### config.mk
export PLATFORM = ihp-sg13g2
export DESIGN_NAME = ping_pong_ctrl_n_flat
export DESIGN_NICKNAME = d
export VERILOG_FILES = /design/src/rtl/ping_pong_ctrl_n_if.sv /design/src/rtl/ping_pong_ctrl_n.sv /design/src/flat_wrapper.sv
export SDC_FILE = /design/constraint.sdc
export NUM_CORES = 1
export LEC_CHECK = 0
export BUFFER_PORTS_ARGS = -buffer_cell sg13g2_buf_2
export CORE_MARGIN = 24
export CORE_UTILIZATION = 34
export DETAILED_ROUTE_END_ITERATION = 16
export PLACE_DENSITY = 0.62
export SYNTH_ARGS = -nofsm -noshare
export SYNTH_HDL_FRONTEND = slang
export SYNTH_SLANG_ARGS = --single-unit
### constraint.sdc
create_clock -name clk -period 0.9 [get_ports clk]
set_input_delay 0.045 -clock clk [delete_from_list [all_inputs] [get_ports clk]]
set_output_delay 0.045 -clock clk [all_outputs]
set_load 0.1 [all_outputs]
### src/rtl/ping_pong_ctrl_n_if.sv
// Bus between the ping-pong controller and its producer, consumer and the two
// buffer banks. The controller uses the slave view; the surroundings use the master view.
interface ping_pong_ctrl_n_if #(
  parameter int TOTAL_MODULES = 3,
  parameter int TOTAL_DEPTH   = 16,
  parameter int ADDR_WIDTH    = $clog2(TOTAL_DEPTH),
  parameter int IDX_WIDTH     = $clog2(TOTAL_MODULES)
);
  logic                  in_valid;
  logic                  in_ready;
  logic                  drain_en;
  logic [IDX_WIDTH-1:0]  slicing_idx;
  logic                  bank0_ena;
  logic                  bank0_wea;
  logic [ADDR_WIDTH-1:0] bank0_addra;
  logic                  bank1_ena;
  logic                  bank1_wea;
  logic [ADDR_WIDTH-1:0] bank1_addra;
  logic                  out_valid;
  logic                  out_sel;
  logic                  out_last;
  logic                  frame_done;

  modport master (
    output in_valid, drain_en,
    input  in_ready, slicing_idx,
    input  bank0_ena, bank0_wea, bank0_addra,
    input  bank1_ena, bank1_wea, bank1_addra,
    input  out_valid, out_sel, out_last, frame_done
  );

  modport slave (
    input  in_valid, drain_en,
    output in_ready, slicing_idx,
    output bank0_ena, bank0_wea, bank0_addra,
    output bank1_ena, bank1_wea, bank1_addra,
    output out_valid, out_sel, out_last, frame_done
  );
endinterface

### src/rtl/ping_pong_ctrl_n.sv
// Ping-pong buffer controller: fills one bank from the producer while the other
// drains to the matmul consumer as a contiguous burst, tracking module slices.
module ping_pong_ctrl_n #(
  parameter int TOTAL_MODULES = 3,
  parameter int TOTAL_DEPTH   = 16,
  parameter int ADDR_WIDTH    = $clog2(TOTAL_DEPTH),
  parameter int IDX_WIDTH     = $clog2(TOTAL_MODULES)
) (
  input logic               clk,
  input logic               rst_n,
  ping_pong_ctrl_n_if.slave bus
);

  typedef enum logic [1:0] {
    EMPTY    = 2'd0,
    FULL     = 2'd1,
    DRAINING = 2'd2
  } bank_state_e;

  localparam logic [ADDR_WIDTH-1:0] LAST_ADDR = ADDR_WIDTH'(TOTAL_DEPTH - 1);
  localparam logic [IDX_WIDTH-1:0]  LAST_IDX  = IDX_WIDTH'(TOTAL_MODULES - 1);

  bank_state_e [1:0]     state_q;
  bank_state_e [1:0]     state_d;
  logic                  wbank;
  logic                  rbank;
  logic [ADDR_WIDTH-1:0] wr_addr;
  logic [ADDR_WIDTH-1:0] rd_addr;
  logic [IDX_WIDTH-1:0]  fill_slice;
  logic [IDX_WIDTH-1:0]  drain_slice;
  logic                  out_valid_q;
  logic                  out_sel_q;
  logic                  out_last_q;
  logic                  frame_done_q;

  logic wr_fire;
  logic wr_last;
  logic drain_start;
  logic rd_fire;
  logic rd_last;

  // Next-state logic. The writing bank is EMPTY and the reading bank is FULL or
  // DRAINING, so a write and a read can never target the same bank.
  always_comb begin
    // NOTE: every signal gets a default before any condition so no latch is inferred.
    state_d     = state_q;
    // Gating with rst_n keeps the write strobes low while reset is held.
    wr_fire     = rst_n && bus.in_valid && (state_q[wbank] == EMPTY);
    wr_last     = wr_fire && (wr_addr == LAST_ADDR);
    drain_start = (state_q[rbank] == FULL) && bus.drain_en;
    rd_fire     = drain_start || (state_q[rbank] == DRAINING);
    rd_last     = rd_fire && (rd_addr == LAST_ADDR);

    if (wr_last)     state_d[wbank] = FULL;
    if (drain_start) state_d[rbank] = DRAINING;
    if (rd_last)     state_d[rbank] = EMPTY;
  end

  always_ff @(posedge clk or negedge rst_n) begin
    if (!rst_n) begin
      state_q[0]   <= EMPTY;
      state_q[1]   <= EMPTY;
      wbank        <= 1'b0;
      rbank        <= 1'b0;
      wr_addr      <= '0;
      rd_addr      <= '0;
      fill_slice   <= '0;
      drain_slice  <= '0;
      out_valid_q  <= 1'b0;
      out_sel_q    <= 1'b0;
      out_last_q   <= 1'b0;
      frame_done_q <= 1'b0;
    end else begin
      // NOTE: sequential state uses non-blocking assignments so every register
      // samples pre-edge values regardless of statement order.
      state_q <= state_d;

      if (wr_fire) begin
        wr_addr <= wr_last ? '0 : wr_addr + 1'b1;
        if (wr_last) begin
          wbank      <= ~wbank;
          fill_slice <= (fill_slice == LAST_IDX) ? '0 : fill_slice + 1'b1;
        end
      end

      if (rd_fire) begin
        rd_addr <= rd_last ? '0 : rd_addr + 1'b1;
        if (rd_last) begin
          rbank       <= ~rbank;
          drain_slice <= (drain_slice == LAST_IDX) ? '0 : drain_slice + 1'b1;
        end
      end

      // Bank read latency is one cycle, so the tags trail the issue by one.
      out_valid_q  <= rd_fire;
      out_sel_q    <= rbank;
      out_last_q   <= rd_last;
      frame_done_q <= rd_last && (drain_slice == LAST_IDX);
    end
  end

  always_comb begin
    bus.bank0_ena   = 1'b0;
    bus.bank0_wea   = 1'b0;
    bus.bank0_addra = '0;
    bus.bank1_ena   = 1'b0;
    bus.bank1_wea   = 1'b0;
    bus.bank1_addra = '0;

    if (wr_fire) begin
      if (wbank == 1'b0) begin
        bus.bank0_ena   = 1'b1;
        bus.bank0_wea   = 1'b1;
        bus.bank0_addra = wr_addr;
      end else begin
        bus.bank1_ena   = 1'b1;
        bus.bank1_wea   = 1'b1;
        bus.bank1_addra = wr_addr;
      end
    end

    if (rd_fire) begin
      if (rbank == 1'b0) begin
        bus.bank0_ena   = 1'b1;
        bus.bank0_addra = rd_addr;
      end else begin
        bus.bank1_ena   = 1'b1;
        bus.bank1_addra = rd_addr;
      end
    end
  end

  assign bus.in_ready    = (state_q[wbank] == EMPTY);
  assign bus.slicing_idx = fill_slice;
  assign bus.out_valid   = out_valid_q;
  assign bus.out_sel     = out_sel_q;
  assign bus.out_last    = out_last_q;
  assign bus.frame_done  = frame_done_q;

endmodule
### src/flat_wrapper.sv
// flat-port wrapper written by rule: the top's interface ports become plain ports
module ping_pong_ctrl_n_flat 
#(
  parameter int TOTAL_MODULES = 3,
  parameter int TOTAL_DEPTH   = 16,
  parameter int ADDR_WIDTH    = $clog2(TOTAL_DEPTH),
  parameter int IDX_WIDTH     = $clog2(TOTAL_MODULES)
)
  (clk, rst_n, bus_in_valid, bus_drain_en, bus_in_ready, bus_slicing_idx, bus_bank0_ena, bus_bank0_wea, bus_bank0_addra, bus_bank1_ena, bus_bank1_wea, bus_bank1_addra, bus_out_valid, bus_out_sel, bus_out_last, bus_frame_done);
  ping_pong_ctrl_n_if #(.TOTAL_MODULES(TOTAL_MODULES), .TOTAL_DEPTH(TOTAL_DEPTH), .ADDR_WIDTH(ADDR_WIDTH), .IDX_WIDTH(IDX_WIDTH)) bus_i ();
  input logic clk;
  input logic rst_n;
  input wire logic [$bits(bus_i.in_valid)-1:0] bus_in_valid;
  input wire logic [$bits(bus_i.drain_en)-1:0] bus_drain_en;
  output wire logic [$bits(bus_i.in_ready)-1:0] bus_in_ready;
  output wire logic [$bits(bus_i.slicing_idx)-1:0] bus_slicing_idx;
  output wire logic [$bits(bus_i.bank0_ena)-1:0] bus_bank0_ena;
  output wire logic [$bits(bus_i.bank0_wea)-1:0] bus_bank0_wea;
  output wire logic [$bits(bus_i.bank0_addra)-1:0] bus_bank0_addra;
  output wire logic [$bits(bus_i.bank1_ena)-1:0] bus_bank1_ena;
  output wire logic [$bits(bus_i.bank1_wea)-1:0] bus_bank1_wea;
  output wire logic [$bits(bus_i.bank1_addra)-1:0] bus_bank1_addra;
  output wire logic [$bits(bus_i.out_valid)-1:0] bus_out_valid;
  output wire logic [$bits(bus_i.out_sel)-1:0] bus_out_sel;
  output wire logic [$bits(bus_i.out_last)-1:0] bus_out_last;
  output wire logic [$bits(bus_i.frame_done)-1:0] bus_frame_done;
  assign bus_i.in_valid = bus_in_valid;
  assign bus_i.drain_en = bus_drain_en;
  assign bus_in_ready = bus_i.in_ready;
  assign bus_slicing_idx = bus_i.slicing_idx;
  assign bus_bank0_ena = bus_i.bank0_ena;
  assign bus_bank0_wea = bus_i.bank0_wea;
  assign bus_bank0_addra = bus_i.bank0_addra;
  assign bus_bank1_ena = bus_i.bank1_ena;
  assign bus_bank1_wea = bus_i.bank1_wea;
  assign bus_bank1_addra = bus_i.bank1_addra;
  assign bus_out_valid = bus_i.out_valid;
  assign bus_out_sel = bus_i.out_sel;
  assign bus_out_last = bus_i.out_last;
  assign bus_frame_done = bus_i.frame_done;
  ping_pong_ctrl_n #(.TOTAL_MODULES(TOTAL_MODULES), .TOTAL_DEPTH(TOTAL_DEPTH), .ADDR_WIDTH(ADDR_WIDTH), .IDX_WIDTH(IDX_WIDTH)) u_core (.clk(clk), .rst_n(rst_n), .bus(bus_i));
endmodule
==> results.md, run 1 <==
* Vias in the first global route at 1009
* Switching part of the total at 35.6%
* Core Area at around 5400 µm²
* Wirelength per Cell at 23.8 µm
* Worst skew pair latency at between 150 and 200 ps
* Via/cell ratio at 5.58
* Largest cells by area after synthesis: dfrbpq_1 (55%), a22oi_1 (5.5%), inv_1 (4.5%)
* NumNets Final at 183
* CP Class: flip-flop to primary output
* Register share of total power at 37.5%
* Reg-to-Reg Start: u_core.state_q[3]
* Clock Pin Slew Worst Setup and Hold Paths at 40 ps
* Cell area after synthesis at 1960 µm²
* DR pass1 iterations at 4
* IO Pins at 23
* Die area at 15300 µm²
* Well tap count at 0
* PwrDens at 1500 nW/µm²
* Clk_skew at 4.89 ps
* NetSw at 1740 µW
* Total gr overflow at 0
* Failing checks: setup timing
* Max Root-Sink Buffers at 2
* Reg2Reg Capture Point: u_core.rbank
* RSZ-0062 raised after global routing: true
* Crit-path max cell delay at 200 ps
* HPWL after DPL at 3.17 mm
* CTS tree: built
* Clock Power Share at 8.8%
* Initial antenna violation count at 0
* Area Growth Syn to Fin at 66.4%
* First-pass GRT wire length at 6.53 mm
* Total CTS buffers at 5
* Chip height at about 120 µm
* Count of pins over their slew limit at 0
* Worst Tran Pin Value at 234 ps
* DP Cell Count at 161
* Slew Limit Headroom at between 90% and 100%
* Tmin final at 1080 ps
* Syn Nets at 112
* Die width at 124 µm
* Overall Global Routing Usage at between 3 and 4%
* Maximum VDD drop at 5660 µV
* Root buf cell: buf_4
* FF+latch count, synth at 22
* Synth top area share at approximately 55%
* Sink Count at 22
* Gpl congestion at 0.502
* Share of post-route cells with drive strength above 1 at 42.2%
* Synth Area per Inst at 18.1 µm²
* CP Launch Type: flip-flop
* Status: finished with violations
* Maximum fanout along the worst path at 5
* Total power at about 4900 µW
* Cells on worst reg2reg path at 6
* Multi-input logic area at 833 µm²
* Cell Count, Final, Fillers Out at 180
* Drt total wl at 4.29 mm
* Reg area at 1090 µm²
* H-tree depth at 2
* Max Cap Viol at 0
* R2R Setup Slk at -100 ps
* Worst hold path type: input port to flip-flop
* Synth warn at 1
* Final WS setup at -178 ps
* DRT iter0 DRCs at 78
* Commonest non-fill, non-tap cells in the layout: buf_1 (28), buf_2 (20), dfrbpq_1 (17), buf_16 (14), a22oi_1 (10)
* Launch point of the critical path: u_core.state_q[1]
* Crit path max-delay cell type: dfrbpq_2
* Worst path cell trace: nand3b_1 > buf_2 > a21oi_2 > a22oi_1 > inv_4 > buf_16
* Gate Count Post-Synth at between 100 and 150
* Critical path data arrival time at 1030 ps
* Tcrit/Tclk final at 120%
* Pins over their fanout limit at 0
* Final Hold Fails at 0
* Port Buffers at 22
* Biggest area consumer among synthesized cells: dfrbpq_1
* Achievable frequency at 0.928 GHz
* Combinational Power Share at between 50% and 60%
* P_leak at 0.173 µW
* Fillcell total at 280
* Sequential share of the synthesized area at between 50 and 60%
* Critical Path End: bus_bank0_addra[0]
* Ant diodes at 0
* Most common cell after layout, fill and taps aside: buf_1
* Design internal power at 3140 µW
* Drc violations at 0
* Largest net degree at the start of global routing at 9
* CP endpoint kind: primary output
* Setup Total Neg Slack at -2370 ps
* # rows at 19
* Starting Density at 35.9%
* Endpoints failing setup at 27
* Distinct cells, synth at 24
* Antenna viol nets, final at 0
* Via count at 1004
* Worst EP required at 850 ps
-- power groups by stage --
stage	logic [µW]	registers, µW	clock network, µW
after floorplan	989	2080	0
after global placement	2110	1840	0
after detailed placement	2150	1850	0
after CTS	2230	1830	443
after global routing	2740	1850	482
final	2620	1830	429
-- cell families after synthesis --
logic type | after synthesis | synth area share, %
simple gates | 39 | 19.8
buf+inv | 17 | 5.66
flops | 22 | 55.1
compound gates | 17 | 9.07
mux | 4 | 3.71
xor+xnor | 9 | 6.68
-- final cells by class --
type	count	share of cell area, %
inverters	16	4.52
repair buffers	65	33.7
clock buffers	6	2.45
flip-flops and latches	22	33.4
clock inverters	2	0.334
multi-input cells	69	25.6
-- worst max-delay path, delay by kind of cell (launching register included) --
family	cells	cell delay (ps)
compound gates	2	280
flops	1	200
buf+inv	3	240
simple gates	1	130
-- metal layers --
metal   track usage, %  up-vias  part of all wire [%]  wire [µm]
Metal3            5.58       17                    38       1640
Metal2            10.2      452                    59       2550
Metal4          0.0898        0                   2.4        103
Metal1               -      535                     -          -
Metal5               0        -                     0          0
-- sequential cells by signal (all words and copies together), names as in the netlist --
register and flops:
u_core.bus.frame_done 1, u_core.bus.out_last 1, u_core.bus.out_sel 1, u_core.bus.out_valid 1, u_core.bus.slicing_idx 2, u_core.drain_slice 2
u_core.rbank 1, u_core.rd_addr 4, u_core.state_q 4, u_core.wbank 1, u_core.wr_addr 4
-- worst min-delay path by stage --
stage,endpoint,cells after the start,from,slack (ps)
floorplan,u_core.bus.frame_done,0,rst_n,140
global placement,u_core.state_q[3],3,bus_drain_en,270
detailed placement,u_core.state_q[1],3,bus_drain_en,280
CTS,u_core.state_q[3],3,bus_drain_en,90
global route,u_core.state_q[3],3,bus_drain_en,90
finish,u_core.state_q[3],3,bus_drain_en,90
-- metrics by stage --
step | setup slack (ps) | hold WS [ps] | area [µm²] | util (%)
detailed placement | -43.1 | 282 | 2870 | 52.7
global route | -281 | 93.9 | 3260 | 59.8
CTS | -169 | 88.5 | 3060 | 56.2
floorplan | -635 | 142 | 2020 | -
global placement | -22.7 | 273 | 2870 | 52.7
finish | -178 | 93.6 | 3260 | 59.8
-- cell usage after synthesis --
cell	n
nor2b_1	4
inv_1	16
nor4_2	2
nand2_2	1
nor2_1	4
nor4_1	1
nor3_1	4
buf_8	1
a21oi_2	1
mux2_1	4
or2_1	2
nand4_1	2
nand3_1	6
xor2_1	3
xnor2_1	6
and2_1	4
nand2b_1	3
a21oi_1	4
dfrbpq_1	22
nand3b_1	2
o21ai_1	2
nand2_1	3
and4_1	1
a22oi_1	10
-- timing repair --
| action | CTS | global route |
|---|---|---|
| resized for setup | 13 | 24 |
| endpoints found under the setup margin | 23 | 30 |
| hold buffers | 0 | 0 |
| setup buffers | 5 | 12 |
| pin swaps | 13 | 18 |
Power figures use the tool's default switching activity.
==> inputs of run 2 (changes only) <==
--- a/config.mk
+++ b/config.mk
@@ -13,3 +13,4 @@
 export SYNTH_ARGS = -nofsm -noshare
 export SYNTH_HDL_FRONTEND = slang
 export SYNTH_SLANG_ARGS = --single-unit
+export TNS_END_PERCENT = 10
==> run 2 against run 1 <==
  * The run still ends with setup timing unresolved
  * Sequential share of layout area grew 1.8 points
  * Largest cell class is now registers
  * Design area shrank 5.2%
  * Flip-flop and latch count is the same
  * Count of clock-buffer cells in the layout shrank 1
  * Clock power shrank 1%
  * Global-route usage is essentially flat
  * Via count shrank 2.3%
  * Clock skew shrank 1.2 ps
==> results.md, run 2 (synthesis results as in run 1) <==
* Status: finished with violations
* Failing checks: setup timing
* Design area at 3090 µm²
* Via/cell ratio at about 5.7
* Worst Tran Pin Value at 254 ps
* Worst EP required at between 800 and 900 ps
* Vias in the first global route at 1048
* DR pass1 iterations at 4
* Largest net degree at the start of global routing at 9
* HPWL after DPL at roughly 3.2 mm
* Final hold slack at 105 ps
* H-tree depth at 2
* NetSw at 1630 µW
* Starting Density at roughly 36%
* Maximum fanout along the worst path at 5
* Slew Limit Headroom at around 90%
* Overall Global Routing Usage at 3.84%
* Port Buffers at 22
* NumNets Final at 176
* Worst skew pair latency at 190 ps
* Worst slack, placed at -104 ps
* Pins over their fanout limit at 0
* Count of pins over their slew limit at 0
* CP Class: flip-flop to primary output
* Fin util at 56.7%
* Setup Total Neg Slack at -2370 ps
* Drt total wl at between 4 and 5 mm
* Design internal power at 2890 µW
* Clk_skew at ~3.7 ps
* Most common cell after layout, fill and taps aside: buf_1
* Clock Pin Slew Worst Setup and Hold Paths at 40 ps
* Hold wc startpoint: bus_drain_en
* Sink Count at 22
* CP Launch Type: flip-flop
* Clock Power Share at 9.4%
* DR WL Metal3 at 1.68 mm
* Final WS setup at -174 ps
* Wire length on Metal2 at between 2 and 2.5 mm
* PwrDens at roughly 1500 nW/µm²
* Maximum VDD drop at 15200 µV
* Well tap count at 0
* RSZ-0062 raised after global routing: true
* Placed Area at 2850 µm²
* Share of post-route cells with drive strength above 1 at 36.6%
* # rows at 19
* Total CTS buffers at 5
* P_leak at ~0.18 µW
* Combinational Power Share at 50.0%
* Worst Hold Path Cells at 3
* Die width at 124 µm
* Achievable frequency at about 0.93 GHz
* R2R Setup Slk at -130 ps
* Metal4 Wirelength at 36 µm
* Gpl congestion at 0.503
* Die area at 15300 µm²
* CP endpoint kind: primary output
* CTS tree: built
* Largest regs: u_core.rd_addr x4, u_core.state_q x4, u_core.wr_addr x4
* Tmin final at 1070 ps
* Core Area at 5450 µm²
* Root buf cell: buf_4
* Max Root-Sink Buffers at 2
* Total gr overflow at 0
* Launch point of the critical path: u_core.state_q[3]
* DRT iter0 DRCs at 59
* Wirelength per Cell at between 20 and 25 µm
* Hold EP: u_core.state_q[1]
* Endpoints failing setup at 24
* Commonest non-fill, non-tap cells in the layout: buf_1 (25), dfrbpq_1 (17), buf_2 (16), buf_16 (12), a22oi_1 (10)
* Reg-to-Reg Start: u_core.state_q[3]
* Antenna viol nets, final at 0
* Drc violations at 0
* Max Cap Viol at 0
* Cts hold-fix bufs at 0
* Tcrit/Tclk final at 119%
* IO Pins at 23
* Critical path data arrival time at 1030 ps
* Register share of total power at about two fifths
* Worst hold path type: input port to flip-flop
* First-pass GRT wire length at 6.62 mm
* Reg2Reg Capture Point: u_core.state_q[3]
* Ant diodes at 0
* Final Hold Fails at 0
* Switching part of the total at 36.0%
* Chip height at 124 µm
* Via count at 981
* Cells on worst reg2reg path at 6
* Initial antenna violation count at 0
* Area Growth Syn to Fin at 57.8%
-- run 2: power groups by stage --
stage	clock network (µW)	registers, µW	logic [µW]
finish	424	1830	2260
global route	465	1860	2370
CTS	433	1830	2250
detailed placement	0	1840	2130
global placement	0	1840	2110
floorplan	0	2070	988
-- run 2: timing repair --
item / 4_1_cts / 5_1_grt
setup buffers: 6 / 0
resized for setup: 13 / 5
cloned: 0 / 0
pin swaps: 8 / 5
setup endpoints to repair: 25 / 32
-- run 2: metal layers --
layer / GRT usage (%) / up-vias / share of wire (%)
Metal5: 0 / - / 0
Metal4: 0 / 0 / 0.86
Metal3: 5.72 / 12 / 40
Metal2: 10.2 / 455 / 59
Metal1: - / 514 / -
-- run 2: cell type report --
| type | count | area, µm² |
|---|---|---|
| fill | 302 | 2360 |
| sequential | 22 | 1090 |
| inverter | 16 | 132 |
| timing repair buffer | 58 | 980 |
| clock buffer | 5 | 72.6 |
| clock inverter | 2 | 10.9 |
| multi-input combinational | 69 | 804 |
-- run 2: worst max path at each step --
stage	endpoint	cells after the start	slack, ps
after floorplan	bus_bank1_addra[0]	3	-640
after global placement	u_core.wr_addr[3]	5	-40
after detailed placement	u_core.state_q[3]	5	-100
after CTS	bus_bank1_addra[1]	7	-170
after global routing	bus_bank1_addra[2]	7	-250
final	bus_bank1_addra[1]	7	-170
-- run 2: critical path, stage by stage (launching register included) --
cell,delay [ps]
dfrbpq_2,210
nand3b_1,120
buf_1,90
a21oi_1,60
buf_2,120
a22oi_1,110
inv_4,50
buf_16,90
-- run 2: through the flow --
stage / instances / total power, µW
6_report: 172 / 4510
5_1_grt: 172 / 4690
4_1_cts: 172 / 4510
2_1_floorplan: 108 / 3060
3_3_place_gp: 159 / 3950
3_5_place_dp: 159 / 3970
==> inputs of run 3 (changes only) <==
--- a/config.mk
+++ b/config.mk
@@ -9,7 +9,8 @@
 export CORE_MARGIN = 24
 export CORE_UTILIZATION = 34
 export DETAILED_ROUTE_END_ITERATION = 16
-export PLACE_DENSITY = 0.62
+export MAX_ROUTING_LAYER = Metal4
+export PLACE_DENSITY = 0.6
 export SYNTH_ARGS = -nofsm -noshare
 export SYNTH_HDL_FRONTEND = slang
 export SYNTH_SLANG_ARGS = --single-unit
==> constraint.sdc (replaced) <==
create_clock -name clk -period 1.34 [get_ports clk]
set_input_delay 0.067 -clock clk [delete_from_list [all_inputs] [get_ports clk]]
set_output_delay 0.067 -clock clk [all_outputs]
set_load 0.1 [all_outputs]
==> run 3 against run 2 <==
  * The run now ends clean
  * First-iteration DRC count rose by 44%
  * Worst setup slack gained 350 ps
  * Design area fell by 15%
  * Final cell count fell by 18%
  * Hold slack better by 8.2 ps
  * Critical path type unchanged
  * Count of clock-buffer cells in the layout rose by 1
  * Routed wire length down 17%
  * Largest power group is now registers
  * Sequential power is 30% lower
  * Global-route usage increased by 0.77 points
  * Utilization fell by 8.4 points
  * Clock power decreased by 30%
==> results.md, run 3 (synthesis results as in run 1) <==
* Metal4 Wirelength at 33 µm
* Vias in the first global route at 876
* Tcrit/Tclk final at 86.7%
* Maximum fanout along the worst path at 6
* Critical path data arrival time at 1090 ps
* Die width at 124 µm
* DR pass1 iterations at 4
* DR WL Metal3 at 1.51 mm
* Gpl congestion at 0.596
* Pins over their fanout limit at 0
* Launch point of the critical path: u_core.state_q[1]
* HPWL after DPL at 2.75 mm
* Worst Tran Pin Value at 361 ps
* Switching part of the total at 37.1%
* CTS tree: built
* Total CTS buffers at 5
* Initial antenna violation count at 0
* Slew Limit Headroom at around 86%
* Total gr overflow at 0
* Worst EP required at 1270 ps
* Hold wc startpoint: bus_drain_en
* Ant diodes at 0
* Final WS setup at approximately 180 ps
* Design area at 2630 µm²
* Post-CTS Resized at 0
* Status: finished, final reports clean
* Antenna viol nets, final at 0
* Most common cell after layout, fill and taps aside: dfrbpq_1
* Chip height at ~120 µm
* Worst Hold Path Cells at 3
* Clock Pin Slew Worst Setup and Hold Paths at 40 ps
* Via/cell ratio at 5.87
* Overall Global Routing Usage at around 4.6%
* P_leak at 0.201 µW
* Largest regs: u_core.rd_addr x4, u_core.state_q x4, u_core.wr_addr x4
* Worst hold path type: input port to flip-flop
* PwrDens at 1060 nW/µm²
* Clock Power Share at 10.6%
* Maximum VDD drop at 4450 µV
* CP Launch Type: flip-flop
* Commonest non-fill, non-tap cells in the layout: dfrbpq_1 (18), buf_2 (12), a22oi_1 (10), inv_1 (9)
* Largest net degree at the start of global routing at 9
* Drt total wl at 3.47 mm
* Cts hold-fix bufs at 0
* Max Root-Sink Buffers at 2
* Register share of total power at 46.6%
* Drc violations at 0
* Root buf cell: buf_4
* First-pass GRT wire length at 5.56 mm
* Endpoints failing setup at 0
* Worst slack, placed at 290 ps
* Sink Count at 22
* Via count at 827
* Setup Total Neg Slack at 0 ps
* Placed Area at 2540 µm²
* Reg-to-Reg Start: u_core.state_q[1]
* Count of pins over their slew limit at 0
* DRT iter0 DRCs at 85
* Starting Density at 35.9%
* Achievable frequency at approximately 0.86 GHz
* RSZ-0062 raised after global routing: false
* Final hold slack at ~110 ps
* NetSw at about 1000 µW
* Clk_skew at 7.98 ps
* Die area at roughly 15000 µm²
* Share of post-route cells with drive strength above 1 at between 30% and 40%
* H-tree depth at 2
* Total power at 2770 µW
* Final Hold Fails at 0
* Tmin final at 1160 ps
* Worst skew pair latency at 200 ps
* CP Class: flip-flop to primary output
* NumNets Final at about 140
* IO Pins at 23
* Cells on worst reg2reg path at 4
* Core Area at 5450 µm²
* Combinational Power Share at 42.7%
* Well tap count at 0
* R2R Setup Slk at 290 ps
* Design internal power at 1740 µW
* CP endpoint kind: primary output
* Post-CTS Setup Inserts at 0
* Max Cap Viol at 0
* Port Buffers at 22
* Wirelength per Cell at 24.6 µm
* Wire length on Metal2 at 1.93 mm
* # rows at 19
* Area Growth Syn to Fin at 34.3%
[run 3: cell types whose count changed in the layout (fill, tap and decap cells not counted), sizes merged]
cell	previous run	this run
buf	63	32
[run 3: layout make-up]
| type | count | area, µm² |
|---|---|---|
| multi-input cells | 69 | 771 |
| repair buffers | 26 | 548 |
| clock buffers | 6 | 79.8 |
| inverters | 16 | 132 |
| flip-flops and latches | 22 | 1090 |
| clock inverters | 2 | 10.9 |
| fillers | 311 | 2820 |
[run 3: power groups by stage]
stage / combinational, µW / clock (µW) / sequential (µW)
after floorplan: 664 / 0 / 1390
after global placement: 1190 / 0 / 1300
final: 1190 / 295 / 1290
after detailed placement: 1190 / 0 / 1300
after global routing: 1240 / 335 / 1320
after CTS: 1200 / 302 / 1290
[run 3: final timing paths]
kind / endpoint
max: bus_bank0_addra[3]
min: u_core.state_q[1]
max reg2reg: u_core.bus.slicing_idx[0]
min reg2reg: u_core.rd_addr[3]
max in group asynchronous: u_core.bus.frame_done
min in group asynchronous: u_core.state_q[2]
[run 3: routing by layer]
metal	global-route usage, %	part of all wire [%]
Metal5	-	0
Metal4	0	0.95
Metal3	5.17	43
Metal2	8.50	56
[run 3: stage by stage]
step,util (%),std cells
after floorplan,-,108
after global placement,46.6,133
final,48.2,141
after global routing,48.2,141
after detailed placement,46.6,133
after CTS,48.2,141
[run 3: worst max-delay path: stages, from the launching register on]
cell	delay [ps]
dfrbpq_1	220
nand3b_1	140
a21oi_1	240
a22oi_1	160
inv_4	50
buf_16	90
